This run uses the ASAP7 PDK with modified .lib files. The gates' delay, capacitance and power values were changed, so the results differ from those of the original ASAP7. The other PDK files (.lef, .gds, wire RC) are unchanged.

[src/rtl/alu_pkg.sv]
// Shared definitions for the bit-serial ALU controller: opcodes, slice selects
// and the controller state encoding.
package alu_pkg;

  localparam logic [2:0] OP_AND  = 3'b000;
  localparam logic [2:0] OP_NOT  = 3'b001;
  localparam logic [2:0] OP_OR   = 3'b010;
  localparam logic [2:0] OP_XOR  = 3'b011;
  localparam logic [2:0] OP_ADD  = 3'b100;
  localparam logic [2:0] OP_SUB  = 3'b101;
  localparam logic [2:0] OP_XFER = 3'b110;
  localparam logic [2:0] OP_TEST = 3'b111;

  localparam logic [2:0] SEL_AND = 3'b000;
  localparam logic [2:0] SEL_NOT = 3'b001;
  localparam logic [2:0] SEL_OR  = 3'b010;
  localparam logic [2:0] SEL_XOR = 3'b011;
  localparam logic [2:0] SEL_ADD = 3'b100;

  typedef enum logic [1:0] {
    ST_IDLE = 2'd0,
    ST_RUN  = 2'd1,
    ST_DONE = 2'd2
  } state_t;

endpackage

[src/rtl/alu_serial_ctrl_if.sv]
// Request, slice and response signals of the serial ALU controller.
// ALU_SERIAL_OVERFLOW_EN adds the rsp_ovf flag.
interface alu_serial_ctrl_if #(
  parameter int WIDTH = 4
);
  logic             req_valid;
  logic             req_ready;
  logic [2:0]       req_op;
  logic [WIDTH-1:0] req_a;
  logic [WIDTH-1:0] req_b;
  logic             slice_a;
  logic             slice_b;
  logic             slice_carry_in;
  logic [2:0]       slice_select;
  logic             slice_out;
  logic             slice_carry_out;
  logic             rsp_valid;
  logic             rsp_ready;
  logic [WIDTH-1:0] rsp_result;
  logic             rsp_zero;
  logic             rsp_neg;
  logic             rsp_carry;
`ifdef ALU_SERIAL_OVERFLOW_EN
  logic             rsp_ovf;
`endif

  // slave: the controller; master: the requester that also hosts the slice
  modport slave (
`ifdef ALU_SERIAL_OVERFLOW_EN
    output rsp_ovf,
`endif
    input  req_valid, req_op, req_a, req_b, slice_out, slice_carry_out, rsp_ready,
    output req_ready, slice_a, slice_b, slice_carry_in, slice_select,
    output rsp_valid, rsp_result, rsp_zero, rsp_neg, rsp_carry
  );

  modport master (
`ifdef ALU_SERIAL_OVERFLOW_EN
    input  rsp_ovf,
`endif
    output req_valid, req_op, req_a, req_b, slice_out, slice_carry_out, rsp_ready,
    input  req_ready, slice_a, slice_b, slice_carry_in, slice_select,
    input  rsp_valid, rsp_result, rsp_zero, rsp_neg, rsp_carry
  );
endinterface

[src/rtl/alu_op_map.sv]
// Opcode decoder: maps a controller opcode onto slice select, B-operand
// conditioning and carry seed.
module alu_op_map
  import alu_pkg::*;
(
  input  logic [2:0] i_op,
  output logic [2:0] o_select,
  output logic       o_b_invert,
  output logic       o_b_zero,
  output logic       o_carry_init,
  output logic       o_is_arith
);

  always_comb begin
    o_select     = SEL_AND;
    o_b_invert   = 1'b0;
    o_b_zero     = 1'b0;
    o_carry_init = 1'b0;
    o_is_arith   = 1'b0;
    case (i_op)
      OP_AND: o_select = SEL_AND;
      OP_NOT: o_select = SEL_NOT;
      OP_OR:  o_select = SEL_OR;
      OP_XOR: o_select = SEL_XOR;
      OP_ADD: begin
        o_select   = SEL_ADD;
        o_is_arith = 1'b1;
      end
      OP_SUB: begin
        // A - B computed as A + ~B + 1
        o_select     = SEL_ADD;
        o_b_invert   = 1'b1;
        o_carry_init = 1'b1;
        o_is_arith   = 1'b1;
      end
      default: begin
        // TRANSFER / TEST: A OR 0 passes A through
        o_select = SEL_OR;
        o_b_zero = 1'b1;
      end
    endcase
  end

endmodule

[src/rtl/alu_serial_ctrl.sv]
// Bit-serial initiator driving a single 1-bit ALU slice, LSB first.
// Define ALU_SERIAL_OVERFLOW_EN to add the signed-overflow response flag.
module alu_serial_ctrl
  import alu_pkg::*;
#(
  parameter int WIDTH = 4
) (
  input  logic        clk,
  input  logic        rst_n,
  alu_serial_ctrl_if.slave bus
);

  localparam int CW = (WIDTH > 2) ? $clog2(WIDTH) : 1;

  state_t           r_state;
  state_t           w_state_next;
  logic [2:0]       r_op;
  logic [WIDTH-1:0] r_a;
  logic [WIDTH-1:0] r_b;
  logic [WIDTH-1:0] r_result;
  logic [CW-1:0]    r_cnt;
  logic             r_carry;

  logic [2:0] w_select;
  logic       w_b_invert;
  logic       w_b_zero;
  logic       w_carry_init;
  logic       w_is_arith;
  logic       w_last;
  logic       w_accept;
  logic       w_carry_in;
  logic       w_b_bit;

  alu_op_map u_op_map (
    .i_op         (r_op),
    .o_select     (w_select),
    .o_b_invert   (w_b_invert),
    .o_b_zero     (w_b_zero),
    .o_carry_init (w_carry_init),
    .o_is_arith   (w_is_arith)
  );

  assign w_last   = (r_cnt == CW'(WIDTH - 1));
  assign w_accept = (r_state == ST_IDLE) && bus.req_valid;
  // The decoder sees only the latched op, so the carry seed is applied on bit 0
  // here instead of being loaded into r_carry at accept time.
  assign w_carry_in = (r_cnt == '0) ? w_carry_init : r_carry;
  assign w_b_bit    = w_b_zero ? 1'b0 : (r_b[r_cnt] ^ w_b_invert);

  always_ff @(posedge clk or negedge rst_n) begin
    if (!rst_n) begin
      r_state <= ST_IDLE;
    end else begin
      r_state <= w_state_next;
    end
  end

  always_comb begin
    w_state_next = r_state;
    case (r_state)
      ST_IDLE: if (bus.req_valid) w_state_next = ST_RUN;
      ST_RUN:  if (w_last)        w_state_next = ST_DONE;
      ST_DONE: if (bus.rsp_ready) w_state_next = ST_IDLE;
      default: w_state_next = ST_IDLE;
    endcase
  end

  always_comb begin
    bus.req_ready      = rst_n && (r_state == ST_IDLE);
    bus.slice_a        = 1'b0;
    bus.slice_b        = 1'b0;
    bus.slice_carry_in = 1'b0;
    bus.slice_select   = 3'b000;
    bus.rsp_valid      = 1'b0;
    bus.rsp_result     = '0;
    bus.rsp_zero       = 1'b0;
    bus.rsp_neg        = 1'b0;
    bus.rsp_carry      = 1'b0;
    if (r_state == ST_RUN) begin
      bus.slice_a        = r_a[r_cnt];
      bus.slice_b        = w_b_bit;
      bus.slice_carry_in = w_carry_in;
      bus.slice_select   = w_select;
    end
    if (r_state == ST_DONE) begin
      bus.rsp_valid  = 1'b1;
      bus.rsp_result = r_result;
      bus.rsp_zero   = (r_result == '0);
      bus.rsp_neg    = r_result[WIDTH-1];
      bus.rsp_carry  = w_is_arith & r_carry;
    end
  end

  always_ff @(posedge clk or negedge rst_n) begin
    if (!rst_n) begin
      r_op     <= 3'b000;
      r_a      <= '0;
      r_b      <= '0;
      r_result <= '0;
      r_cnt    <= '0;
      r_carry  <= 1'b0;
    end else if (w_accept) begin
      r_op    <= bus.req_op;
      r_a     <= bus.req_a;
      r_b     <= bus.req_b;
      r_cnt   <= '0;
      r_carry <= 1'b0;
    end else if (r_state == ST_RUN) begin
      r_result[r_cnt] <= bus.slice_out;
      r_carry         <= bus.slice_carry_out;
      r_cnt           <= r_cnt + CW'(1);
    end
  end

`ifdef ALU_SERIAL_OVERFLOW_EN
  logic r_ovf;

  always_ff @(posedge clk or negedge rst_n) begin
    if (!rst_n) begin
      r_ovf <= 1'b0;
    end else if ((r_state == ST_RUN) && w_last) begin
      r_ovf <= w_is_arith & (w_carry_in ^ bus.slice_carry_out);
    end
  end

  assign bus.rsp_ovf = (r_state == ST_DONE) ? r_ovf : 1'b0;
`endif

endmodule

[src/flat_wrapper.sv]
// flat-port wrapper written by rule: the top's interface ports become plain ports
module alu_serial_ctrl_flat import alu_pkg::*;
#(
  parameter int WIDTH = 4
)
  (clk, rst_n, bus_req_valid, bus_req_op, bus_req_a, bus_req_b, bus_slice_out, bus_slice_carry_out, bus_rsp_ready, bus_req_ready, bus_slice_a, bus_slice_b, bus_slice_carry_in, bus_slice_select, bus_rsp_valid, bus_rsp_result, bus_rsp_zero, bus_rsp_neg, bus_rsp_carry);
  alu_serial_ctrl_if #(.WIDTH(WIDTH)) bus_i ();
  input  logic clk;
  input  logic rst_n;
  input wire logic [$bits(bus_i.req_valid)-1:0] bus_req_valid;
  input wire logic [$bits(bus_i.req_op)-1:0] bus_req_op;
  input wire logic [$bits(bus_i.req_a)-1:0] bus_req_a;
  input wire logic [$bits(bus_i.req_b)-1:0] bus_req_b;
  input wire logic [$bits(bus_i.slice_out)-1:0] bus_slice_out;
  input wire logic [$bits(bus_i.slice_carry_out)-1:0] bus_slice_carry_out;
  input wire logic [$bits(bus_i.rsp_ready)-1:0] bus_rsp_ready;
  output wire logic [$bits(bus_i.req_ready)-1:0] bus_req_ready;
  output wire logic [$bits(bus_i.slice_a)-1:0] bus_slice_a;
  output wire logic [$bits(bus_i.slice_b)-1:0] bus_slice_b;
  output wire logic [$bits(bus_i.slice_carry_in)-1:0] bus_slice_carry_in;
  output wire logic [$bits(bus_i.slice_select)-1:0] bus_slice_select;
  output wire logic [$bits(bus_i.rsp_valid)-1:0] bus_rsp_valid;
  output wire logic [$bits(bus_i.rsp_result)-1:0] bus_rsp_result;
  output wire logic [$bits(bus_i.rsp_zero)-1:0] bus_rsp_zero;
  output wire logic [$bits(bus_i.rsp_neg)-1:0] bus_rsp_neg;
  output wire logic [$bits(bus_i.rsp_carry)-1:0] bus_rsp_carry;
  assign bus_i.req_valid = bus_req_valid;
  assign bus_i.req_op = bus_req_op;
  assign bus_i.req_a = bus_req_a;
  assign bus_i.req_b = bus_req_b;
  assign bus_i.slice_out = bus_slice_out;
  assign bus_i.slice_carry_out = bus_slice_carry_out;
  assign bus_i.rsp_ready = bus_rsp_ready;
  assign bus_req_ready = bus_i.req_ready;
  assign bus_slice_a = bus_i.slice_a;
  assign bus_slice_b = bus_i.slice_b;
  assign bus_slice_carry_in = bus_i.slice_carry_in;
  assign bus_slice_select = bus_i.slice_select;
  assign bus_rsp_valid = bus_i.rsp_valid;
  assign bus_rsp_result = bus_i.rsp_result;
  assign bus_rsp_zero = bus_i.rsp_zero;
  assign bus_rsp_neg = bus_i.rsp_neg;
  assign bus_rsp_carry = bus_i.rsp_carry;
  alu_serial_ctrl #(.WIDTH(WIDTH)) u_core (.clk(clk), .rst_n(rst_n), .bus(bus_i));
endmodule
[config.mk]
export PLATFORM = asap7
export DESIGN_NAME = alu_serial_ctrl_flat
export DESIGN_NICKNAME = d
export VERILOG_FILES = /design/src/rtl/alu_pkg.sv /design/src/rtl/alu_serial_ctrl_if.sv /design/src/rtl/alu_op_map.sv /design/src/rtl/alu_serial_ctrl.sv /design/src/flat_wrapper.sv
export SDC_FILE = /design/constraint.sdc
export NUM_CORES = 1
export LEC_CHECK = 0
export BC_NLDM_LIB_FILES = /design/modified/asap7sc7p5t_AO_RVT_FF_nldm_211120.lib /design/modified/asap7sc7p5t_INVBUF_RVT_FF_nldm_220122.lib /design/modified/asap7sc7p5t_OA_RVT_FF_nldm_211120.lib /design/modified/asap7sc7p5t_SIMPLE_RVT_FF_nldm_211120.lib /design/modified/asap7sc7p5t_SEQ_RVT_FF_nldm_220123.lib
export BUFFER_PORTS_ARGS = -buffer_cell BUFx2_ASAP7_75t_R
export CAP_MARGIN = 20
export CELL_PAD_IN_SITES_DETAIL_PLACEMENT = 0
export CELL_PAD_IN_SITES_GLOBAL_PLACEMENT = 2
export CORE_ASPECT_RATIO = 0.5
export CORE_MARGIN = 3
export CORE_UTILIZATION = 34
export CORNER = BC
export CTS_CLUSTER_SIZE = 14
export DETAILED_ROUTE_END_ITERATION = 8
export GPL_TIMING_DRIVEN = 0
export PLACE_DENSITY = 0.82
export SLEW_MARGIN = 20
export SYNTH_ARGS = -nofsm -noshare
export SYNTH_HDL_FRONTEND = slang
export SYNTH_SLANG_ARGS = --single-unit
export TNS_END_PERCENT = 10
[constraint.sdc]
# times in ps, capacitances in fF
create_clock -name clk -period 240 [get_ports clk]
set_input_delay 12 -clock clk [delete_from_list [all_inputs] [get_ports clk]]
set_output_delay 12 -clock clk [all_outputs]
set_load 1 [all_outputs]
[asap7_excerpts/config.mk]
# From asap7/config.mk (excerpt)
# A value set with ?= is a default, which the design's own settings replace.
export DONT_USE_CELLS          = *x1p*_ASAP7* *xp*_ASAP7*
export DONT_USE_CELLS          += SDF* ICG*
export IO_PLACER_H             ?= M4
export IO_PLACER_V             ?= M5
export PLACE_DENSITY ?= 0.60
export MIN_ROUTING_LAYER       ?= M2
export MIN_CLK_ROUTING_LAYER   ?= M4
export MAX_ROUTING_LAYER       ?= M7
[asap7_excerpts/tech.lef]
# From asap7/lef/asap7_tech_1x_201209.lef (excerpt)
LAYER M2
  TYPE ROUTING ;
  DIRECTION HORIZONTAL ;
  WIDTH 0.018 ;
  PITCH 0.045 0.036 ;
END M2
LAYER M3
  TYPE ROUTING ;
  DIRECTION VERTICAL ;
  PITCH 0.036 ;
  WIDTH 0.018 ;
END M3
LAYER M4
  TYPE ROUTING ;
  DIRECTION HORIZONTAL ;
  PITCH 0.048 ;
  WIDTH 0.024 ;
END M4
LAYER M5
  TYPE ROUTING ;
  DIRECTION VERTICAL ;
  PITCH 0.048 ;
  WIDTH 0.024 ;
END M5
LAYER M6
  TYPE ROUTING ;
  DIRECTION HORIZONTAL ;
  PITCH 0.064 ;
  WIDTH 0.032 ;
END M6
LAYER M7
  TYPE ROUTING ;
  DIRECTION VERTICAL ;
  PITCH 0.064 ;
  WIDTH 0.032 ;
  TYPE ROUTING ;
  DIRECTION VERTICAL ;
END M7
# From asap7/lef/asap7sc7p5t_28_R_1x_220121a.lef (excerpt)
SITE asap7sc7p5t
  CLASS CORE ;
  SIZE 0.054 BY 0.270 ;
END asap7sc7p5t
[asap7_excerpts/setRC.tcl]
# From asap7/setRC.tcl (excerpt)
# Resistance in kohm and capacitance in fF, per um of wire. Final timing uses extracted values instead.
set_layer_rc -layer M2 -resistance 4.62311E-02 -capacitance 1.84542E-01
set_layer_rc -layer M3 -resistance 3.63251E-02 -capacitance 1.53955E-01
set_layer_rc -layer M4 -resistance 2.03083E-02 -capacitance 1.89434E-01
set_layer_rc -layer M5 -resistance 1.93005E-02 -capacitance 1.71593E-01
set_layer_rc -layer M6 -resistance 1.18619E-02 -capacitance 1.76146E-01
set_layer_rc -layer M7 -resistance 1.25311E-02 -capacitance 1.47030E-01
set_wire_rc -signal -resistance 3.23151E-02 -capacitance 1.73323E-01
set_wire_rc -clock -resistance 5.13971E-02 -capacitance 1.44549E-01
[asap7_excerpts/modified/cells.lib]
/* modified .lib: these are not the original PDK's values */
/* Excerpt of the modified library that the flow read. Cells: for some kinds of gate, the type with
   the most instances after synthesis. Some cells of the worst setup path after layout are included.
   Delay tables are given for some arcs of that path, cut to the rows and columns near its slews and
   loads. Where several tables fit an arc's edges, the slowest sets its delay; tables that set no
   delay on this path are left out. Further tables are examples, with their first few index points
   only. All files have the units and conditions of the first. Other cells, attributes and tables
   are omitted. */
/* /design/modified/asap7sc7p5t_AO_RVT_FF_nldm_211120.lib (modified) */
library (asap7sc7p5t_AO_RVT_FF_nldm_211120) {
  delay_model : table_lookup;
  capacitive_load_unit (1,ff);
  leakage_power_unit : "1pW";
  time_unit : "1ps";
  voltage_unit : "1V";
  nom_voltage : 0.77;
  lu_table_template (delay_template_7x7_x1) {
    variable_1 : input_net_transition;
    variable_2 : total_output_net_capacitance;
  }
  power_lut_template (power_template_7x7_x1) {
    variable_1 : input_transition_time;
    variable_2 : total_output_net_capacitance;
  }
  cell (AO21x1_ASAP7_75t_R) {
    area : 0.08748;
    leakage_power () {
      value : 56.5904;
    }
    pin (Y) {
      direction : output;
      function : "(A1 * A2) + (B)";
      timing () {
        related_pin : "A1";
        timing_sense : positive_unate;
        timing_type : combinational;
        cell_rise (delay_template_7x7_x1) {
          index_1 ("5, 10");
          index_2 ("0.72, 1.44");
          values ( \
            "19.0735, 22.5922", \
            "20.4316, 23.956" \
          );
        }
      }
      internal_power () {
        related_pin : "B";
        when : "(!A1 * !A2)";
        rise_power (power_template_7x7_x1) {
          index_1 ("5, 10");
          index_2 ("0.72, 1.44");
          values ( \
            "0.149476, 0.156508", \
            "0.142298, 0.148085" \
          );
        }
      }
    }
    pin (A1) {
      direction : input;
      capacitance : 0.477406;
    }
    pin (A2) {
      direction : input;
      capacitance : 0.488313;
    }
    pin (B) {
      direction : input;
      capacitance : 0.488537;
    }
  }
}
/* /design/modified/asap7sc7p5t_INVBUF_RVT_FF_nldm_220122.lib (modified) */
library (asap7sc7p5t_INVBUF_RVT_FF_nldm_211120) {
  lu_table_template (delay_template_7x7_x1) {
    variable_1 : input_net_transition;
    variable_2 : total_output_net_capacitance;
  }
  cell (BUFx2_ASAP7_75t_R) {
    area : 0.0729;
    pin (Y) {
      direction : output;
      function : "A";
      timing () {
        related_pin : "A";
        timing_sense : positive_unate;
        timing_type : combinational;
        cell_fall (delay_template_7x7_x1) {
          index_1 ("5, 10");
          index_2 ("1.44, 2.88, 5.76");
          values ( \
            "18.6192, 21.6916, 26.9952", \
            "20.8959, 23.9707, 29.2335" \
          );
        }
      }
    }
    pin (A) {
      direction : input;
      capacitance : 0.467404;
    }
  }
  cell (BUFx4f_ASAP7_75t_R) {
    area : 0.11664;
    pin (Y) {
      direction : output;
      function : "A";
      timing () {
        related_pin : "A";
        timing_sense : positive_unate;
        timing_type : combinational;
        cell_rise (delay_template_7x7_x1) {
          index_1 ("10, 20");
          index_2 ("5.76, 11.52");
          values ( \
            "22.4777, 28.1968", \
            "26.1529, 31.8468" \
          );
        }
      }
    }
    pin (A) {
      direction : input;
      capacitance : 0.88286;
    }
  }
  cell (BUFx6f_ASAP7_75t_R) {
    area : 0.1458;
    leakage_power () {
      value : 156.558;
    }
    pin (Y) {
      direction : output;
      function : "A";
    }
    pin (A) {
      direction : input;
      capacitance : 1.07986;
    }
  }
  cell (INVx1_ASAP7_75t_R) {
    area : 0.04374;
    leakage_power () {
      value : 34.8993;
    }
    pin (Y) {
      direction : output;
      function : "!A";
      timing () {
        related_pin : "A";
        timing_sense : negative_unate;
        timing_type : combinational;
        cell_rise (delay_template_7x7_x1) {
          index_1 ("5, 10");
          index_2 ("0.72, 1.44, 2.88");
          values ( \
            "6.58952, 9.09509, 14.0014", \
            "8.46473, 11.2287, 16.1129" \
          );
        }
      }
    }
    pin (A) {
      direction : input;
      capacitance : 0.567484;
    }
  }
}
/* /design/modified/asap7sc7p5t_OA_RVT_FF_nldm_211120.lib (modified) */
library (asap7sc7p5t_OA_RVT_FF_nldm_211120) {
  lu_table_template (delay_template_7x7_x1) {
    variable_1 : input_net_transition;
    variable_2 : total_output_net_capacitance;
  }
  cell (OA211x2_ASAP7_75t_R) {
    area : 0.11664;
    pin (Y) {
      direction : output;
      function : "(A1 * B * C) + (A2 * B * C)";
      timing () {
        related_pin : "B";
        timing_sense : positive_unate;
        timing_type : combinational;
        when : "(A1 * A2 * C)";
        cell_fall (delay_template_7x7_x1) {
          index_1 ("5, 10, 20");
          index_2 ("1.44, 2.88, 5.76");
          values ( \
            "41.6806, 46.3732, 53.8273", \
            "44.2618, 48.9491, 56.4203", \
            "49.36, 54.0539, 61.5281" \
          );
        }
      }
    }
    pin (A1) {
      direction : input;
      capacitance : 0.579048;
    }
    pin (A2) {
      direction : input;
      capacitance : 0.610348;
    }
    pin (B) {
      direction : input;
      capacitance : 0.467608;
    }
    pin (C) {
      direction : input;
      capacitance : 0.478569;
    }
  }
  cell (OA21x2_ASAP7_75t_R) {
    area : 0.10206;
    leakage_power () {
      value : 79.3233;
    }
    pin (Y) {
      direction : output;
      function : "(A1 * B) + (A2 * B)";
      timing () {
        related_pin : "A2";
        timing_sense : positive_unate;
        timing_type : combinational;
        cell_fall (delay_template_7x7_x1) {
          index_1 ("10, 20, 40");
          index_2 ("1.44, 2.88");
          values ( \
            "29.8093, 33.7767", \
            "34.6991, 38.6858", \
            "42.3446, 46.4974" \
          );
        }
      }
    }
    pin (A1) {
      direction : input;
      capacitance : 0.661642;
    }
    pin (A2) {
      direction : input;
      capacitance : 0.693884;
    }
    pin (B) {
      direction : input;
      capacitance : 0.680863;
    }
  }
}
/* /design/modified/asap7sc7p5t_SIMPLE_RVT_FF_nldm_211120.lib (modified) */
library (asap7sc7p5t_SIMPLE_RVT_FF_nldm_250407) {
  lu_table_template (delay_template_7x7) {
    variable_1 : input_net_transition;
    variable_2 : total_output_net_capacitance;
  }
  power_lut_template (power_template_7x7) {
    variable_1 : input_transition_time;
    variable_2 : total_output_net_capacitance;
  }
  cell (AND3x1_ASAP7_75t_R) {
    area : 0.08748;
    cell_leakage_power : 44.4928;
    leakage_power () {
      value : 44.4928;
    }
    pin (Y) {
      direction : output;
      function : "(A * B * C)";
      timing () {
        related_pin : "A";
        timing_sense : positive_unate;
        timing_type : combinational;
        cell_rise (delay_template_7x7) {
          index_1 ("5, 10, 20");
          index_2 ("0.72, 1.44");
          values ( \
            "15.393, 17.8948", \
            "16.6202, 19.108", \
            "19.0527, 21.5536" \
          );
        }
      }
    }
    pin (A) {
      direction : input;
      capacitance : 0.712121;
    }
    pin (B) {
      direction : input;
      capacitance : 0.667567;
    }
    pin (C) {
      direction : input;
      capacitance : 0.703505;
    }
  }
  cell (NAND2x1_ASAP7_75t_R) {
    area : 0.08748;
    cell_leakage_power : 46.0044;
    leakage_power () {
      value : 46.0044;
    }
    pin (Y) {
      direction : output;
      function : "(!A) + (!B)";
      timing () {
        related_pin : "B";
        timing_sense : negative_unate;
        timing_type : combinational;
        cell_fall (delay_template_7x7) {
          index_1 ("10, 20, 40");
          index_2 ("0.72, 1.44");
          values ( \
            "8.63829, 11.1851", \
            "10.4618, 13.8426", \
            "12.5293, 17.0663" \
          );
        }
      }
    }
    pin (A) {
      direction : input;
      capacitance : 1.19767;
    }
    pin (B) {
      direction : input;
      capacitance : 1.19941;
    }
  }
  cell (NOR2x1_ASAP7_75t_R) {
    area : 0.08748;
    cell_leakage_power : 38.0745;
    leakage_power () {
      value : 38.0745;
    }
    pin (Y) {
      direction : output;
      function : "(!A * !B)";
      timing () {
        related_pin : "A";
        timing_sense : negative_unate;
        timing_type : combinational;
        cell_rise (delay_template_7x7) {
          index_1 ("5, 10, 20");
          index_2 ("0.72, 1.44, 2.88");
          values ( \
            "7.07036, 9.03887, 12.889", \
            "8.34035, 10.3717, 14.2411", \
            "9.97651, 12.3984, 16.6979" \
          );
        }
      }
      internal_power () {
        related_pin : "B";
        rise_power (power_template_7x7) {
          index_1 ("5, 10, 20");
          index_2 ("0.72, 1.44");
          values ( \
            "0.938271, 0.959954", \
            "0.914163, 0.932145", \
            "0.909903, 0.919027" \
          );
        }
      }
    }
    pin (A) {
      direction : input;
      capacitance : 1.18749;
    }
    pin (B) {
      direction : input;
      capacitance : 1.20357;
    }
  }
  cell (OR3x1_ASAP7_75t_R) {
    area : 0.08748;
    cell_leakage_power : 45.8682;
    leakage_power () {
      value : 45.8682;
    }
    pin (Y) {
      direction : output;
      function : "(A) + (B) + (C)";
      timing () {
        related_pin : "A";
        timing_sense : positive_unate;
        timing_type : combinational;
        cell_rise (delay_template_7x7) {
          index_1 ("5, 10");
          index_2 ("0.72, 1.44, 2.88");
          values ( \
            "10.9841, 13.2727, 17.5624", \
            "12.5314, 14.8229, 19.1209" \
          );
        }
      }
    }
    pin (A) {
      direction : input;
      capacitance : 0.692917;
    }
    pin (B) {
      direction : input;
      capacitance : 0.649978;
    }
    pin (C) {
      direction : input;
      capacitance : 0.685044;
    }
  }
  cell (TIEHIx1_ASAP7_75t_R) {
    area : 0.04374;
    cell_leakage_power : 0.665931;
    leakage_power () {
      value : 0.665931;
    }
    pin (H) {
      direction : output;
      function : "1";
    }
  }
}
/* /design/modified/asap7sc7p5t_SEQ_RVT_FF_nldm_220123.lib (modified) */
library (asap7sc7p5t_SEQ_RVT_FF_nldm_220123) {
  lu_table_template (delay_template_7x7) {
    variable_1 : input_net_transition;
    variable_2 : total_output_net_capacitance;
  }
  power_lut_template (passive_power_template_7x1) {
    variable_1 : input_transition_time;
  }
  cell (DFFASRHQNx1_ASAP7_75t_R) {
    area : 0.37908;
    leakage_power () {
      value : 143.003;
    }
    pin (QN) {
      direction : output;
      function : "IQN";
      timing () {
        related_pin : "CLK";
        timing_sense : non_unate;
        timing_type : rising_edge;
        cell_rise (delay_template_7x7) {
          index_1 ("20, 40");
          index_2 ("0.72, 1.44");
          values ( \
            "41.5785, 45.1563", \
            "45.5584, 49.1223" \
          );
        }
      }
    }
    pin (CLK) {
      direction : input;
      capacitance : 0.392459;
      internal_power () {
        when : "(!D * !RESETN * !SETN * !QN)";
        rise_power (passive_power_template_7x1) {
          index_1 ("5, 10");
          values ( \
            "0.505095, 0.497787" \
          );
        }
      }
    }
    pin (D) {
      direction : input;
      capacitance : 0.486275;
    }
    pin (RESETN) {
      direction : input;
      capacitance : 0.626269;
    }
    pin (SETN) {
      direction : input;
      capacitance : 0.908279;
    }
    ff (IQN,IQNN) {
      clear : "!SETN";
      clocked_on : "CLK";
      next_state : "!D";
      preset : "!RESETN";
    }
  }
}
The following results are with the modified .lib, not the original.
### Use of the excerpt's cells after synthesis

Cells by type:

| library cell | count | area of all instances (um2) |
|---|---|---|
| DFFASRHQNx1 | 20 | 7.582 |
| NOR2x1 | 17 | 1.487 |
| AO21x1 | 14 | 1.225 |
| INVx1 | 10 | 0.437 |
| NAND2x1 | 9 | 0.787 |
| OA21x2 | 6 | 0.612 |
| AND3x1 | 5 | 0.437 |
| BUFx6f | 4 | 0.583 |
| OA211x2 | 4 | 0.467 |
| OR3x1 | 3 | 0.262 |
| BUFx2 | 2 | 0.146 |
| BUFx4f | 1 | 0.117 |
| TIEHIx1 | 1 | 0.044 |
| types not in the excerpt (13) | 22 | 2.274 |
| all cells | 118 | 16.461 |

### Cell delays on the worst setup path of the routed design

Extracted parasitics: loads include the wires, and delays are computed at the effective capacitance, not at the whole load.

| launch | value |
|---|---|
| kind | register to output |
| clock arrival at the launching flip-flop | 44.9 ps |

Arcs:

| library cell | arc | edges | input wire delay (ps) | slew at the input (ps) | load capacitance (fF) | cell delay (ps) |
|---|---|---|---|---|---|---|
| DFFASRHQNx1 | CLK to QN | rise to rise | 0.0 | 29.1 | 1.16 | 45.6 |
| BUFx6f | A to Y | rise to rise | 0.1 | 16.4 | 5.89 | 22.1 |
| BUFx4f | A to Y | rise to rise | 0.8 | 13.7 | 9.48 | 27.1 |
| NAND2x1 | B to Y | rise to fall | 0.6 | 25.2 | 0.54 | 10.1 |
| OA211x2 | B to Y | fall to fall | 0.0 | 12.7 | 0.73 | 43.3 |
| OA21x2 | A2 to Y | fall to fall | 0.1 | 15.2 | 0.51 | 29.8 |
| BUFx2 | A to Y | fall to fall | 0.0 | 9.5 | 1.32 | 20.3 |

| at the end point | value |
|---|---|
| arrival time | 244.9 ps |
| data required time | 228.0 ps |
| slack | -16.9 ps |

The following results are with the modified .lib, not the original.
==> metrics.md <==
| Metric | Value |
|---|---|
| Vias after detailed routing | 1243 |
| Peak VDD IR | 0.00878 V |
| Least-Margin Pin Slew | 75.0 ps |
| Post-Route Skew | 3.32 ps |
| Hpwl dp | 311 um |
| Vias per inst | 5.55 |
| Largest net degree at the start of global routing | 21 |
| Placed instance area | 20.5 sq um |
| M4 GRT Util | 1.78% |
| Gr usage total | 2.82% |
| Area growth from synthesis to layout | 35.6% |
| Count leader, synth | DFFASRHQNx1 |
| Worst endpoint data arrival time | 245 ps |
| Seq/Total Area, Yosys | 46.1% |
| Vias in the first global route | 1181 |
| Endpoints failing hold | 0 |
| Post-synth cell types | 26 |
| Post-synth top area share | 46.1% |
| Worst-path fanout max | 10 |
| Fin crit period | 257 ps |
| Final Worst Setup Slack | -16.9 ps |
| Post-synthesis cell count | 118 |
| M2 GRT Util | 6.13% |
| Hold Path Origin | bus_req_a[1] |
| Detailed Routing Iterations Pass 1 | 2 |
| GPL Wtd Cong | 0.529 |
| Critical path class | reg -> out |
| M3 Track Usage GR | 4.69% |
| Die X | 15.8 um |
| I/O Pins | 32 |
| Routed WL per cell | 1.75 um |
| DRC viols | 0 |
| Syn Area/Cell | 0.139 sq um |
| Top cells by area in the synthesized netlist | DFFASRHQNx1 46%, NOR2x1 9.0%, AO21x1 7.4% |
| DR iter-0 viols | 17 |
| CTS max path bufs | 2 |
| Detailed Route WL | 393 um |
| CP Capture Type | output pin |
| Slowest stage cell, crit path | DFFASRHQNx1 |
| Yosys reg bits | 20 |
| Crit path max-delay family | compound AO/OA/AOI/OAI gates |
| Post-synthesis cell area | 16.5 sq um |
| R2r setup slk | 30 ps |
| Grt ovf | 0 |
| Status | finished with violations |
| H-Tree Depth | 1 |
| Crit path largest cell delay | 46 ps |
| Min-Delay Path Class | in -> reg |
| Final instance area | 22.3 sq um |
| N_diodes | 0 |
| Synth cell count leaders | 20 x DFFASRHQNx1, 17 x NOR2x1, 14 x AO21x1, 10 x INVx1, 9 x NAND2x1 |
| Synth area leader | DFFASRHQNx1 |
| CTS sink count | 20 |
| Total of max-cap violations | 0 |
| Required time of the critical path | 228 ps |
| Clock Pin Slew Worst Setup and Hold Paths | 29 ps |
| Synth Warn # | 1 |
| Multi-input logic area | 7.13 sq um |
| DIE HEIGHT | 10.9 um |
| Die area | 173 sq um |
| Critical Path, Cell by Cell | BUFx6f, BUFx4f, NAND2x1, OA211x2, OA21x2, BUFx2 |
| Final nets | 209 |
| Total power | 0.914 mW |
| Count of pins over their slew limit | 0 |
| Post-route ant nets | 0 |
| Beginning of the critical path | u_core.r_cnt[0]$_DFFE_PN0P_ |
| Startpoint Class | register |
| Slew HR | 76.6% |
| Main synth FF type | DFFASRHQNx1 |
| Share of post-route cells with drive strength above 1 | 42.6% |
| Port Buffers | 31 |
| Fin crit share | 107% |
| Fill cells | 275 |
| Clock Latency Late Sink | 45 ps |
| Most used routing layer | M2 |
| Inserted Clock Buffers | 3 |
| Leak | 7.63 nW |
| Rows | 17 |
| Worst Path Buf+Inv | 3 |
| Initial Util | 36.7% |
| Unrepaired setup endpoints after global routing | yes |
| TritonCTS clock tree | done |
| Worst r2r src | u_core.r_cnt[1]$_DFFE_PN0P_ |
| Clk root buf | BUFx2 |
| Fmax | 3.89 GHz |
| Core ar. | 44.9 sq um |
| Global-route wire length before repair | 614 um |
| Register area | 7.58 sq um |
| PwrDens | 41000 nW/um^2 |
| Post-synth ARST share | 100% |
| Failing checks | setup timing |
| Final setup viols | 2 |
-- tightest hold or removal path, cell delays in order --
cell and delay (ps):
BUFx2 14, BUFx2 17, AO21x1 22
-- cells in the final DEF, fill, tap and decap left out --
master and instances:
AND2x2 2, AND3x1 5, AND4x1 1, AND4x2 1, AND5x1 2, AO21x1 14
AOI21x1 2, BUFx2 52, BUFx3 5, BUFx4f 1, BUFx6f 5, DFFASRHQNx1 20
INVx1 10, INVx2 1, INVx3 1, INVx5 1, NAND2x1 8, NAND2x2 1
NOR2x1 17, OA211x2 4, OA21x2 6, OAI21x1 3, OAI22x1 1, OR2x4 1
OR3x1 3, OR4x1 2, OR5x1 1, TIEHIx1 20
-- layer usage --
metal  wire length, um  up-vias
M6                   0        0
M4                  46       18
M3                 166       58
M7                   0        -
M2                 154      653
M1                   -      514
M5                  25        0
-- sequential cells by signal, summed over array words and instances, names as in the netlist --
name,count
u_core.r_state,2
u_core.r_result,4
u_core.r_a,4
u_core.r_b,4
u_core.r_carry,1
u_core.r_op,3
u_core.r_cnt,2
-- final cells by class --
class | count | share of cell area [%]
flip-flops and latches | 20 | 34.0
multi-input cells | 74 | 31.9
plain buffers | 10 | 5.23
well taps | 34 | 4.44
tie cells | 20 | 3.92
clock buffers | 3 | 0.980
inverters | 13 | 3.00
repair buffers | 50 | 16.5
-- power breakdown --
part / internal [mW] / switching (mW) / leakage [nW]
combinational: 0.275 / 0.212 / 5.82
clock: 0.0185 / 0.0316 / 0.0783
sequential: 0.323 / 0.0535 / 1.73
total: 0.617 / 0.297 / 7.63
-- metrics by stage --
| stage | setup TNS [ps] | cells | util [%] | hold slack [ps] | worst slack, ps |
|---|---|---|---|---|---|
| 3_5_place_dp | 0 | 202 | 45.8 | 28.6 | 29.3 |
| 5_1_grt | -52.5 | 224 | 49.8 | 1.57 | -26.3 |
| 6_report | -33.2 | 224 | 49.8 | 3.77 | -16.9 |
| 3_3_place_gp | 0 | 202 | 45.8 | 29.0 | 29.8 |
| 2_1_floorplan | 0 | 137 | - | -5.07 | 55.1 |
| 4_1_cts | -35.5 | 224 | 49.6 | 2.77 | -17.8 |
-- worst paths after layout --
| check | end | cells after the start |
|---|---|---|
| max | bus_slice_a | 6 |
| min | u_core.r_a[1]$_DFFE_PN0P_ | 3 |
| max reg2reg | u_core.r_result[3]$_DFFE_PN0P_ | 6 |
| min reg2reg | u_core.r_a[3]$_DFFE_PN0P_ | 2 |
| max in group asynchronous | u_core.r_op[0]$_DFFE_PN0P_ | 3 |
| min in group asynchronous | u_core.r_result[1]$_DFFE_PN0P_ | 3 |
-- logic make-up (layout without fill, tap and decap cells) --
| kind of cell | Yosys count | after routing | share of synthesized area [%] |
|---|---|---|---|
| flip-flops | 20 | 20 | 46.1 |
| AND/OR/NAND/NOR | 44 | 44 | 24.5 |
| other | 1 | 20 | 0.266 |
| AO/OA/AOI/OAI | 30 | 30 | 18.4 |
| buffers and inverters | 23 | 76 | 10.7 |
-- timing repair --
action / CTS / global route
hold buffers: 17 / 0
setup endpoints to repair: 5 / 5
setup buffers: 2 / 0
endpoints found under the hold margin: 37 / 0
pin swaps: 2 / 3
resized for setup: 2 / 3
Power figures use the tool's default switching activity.
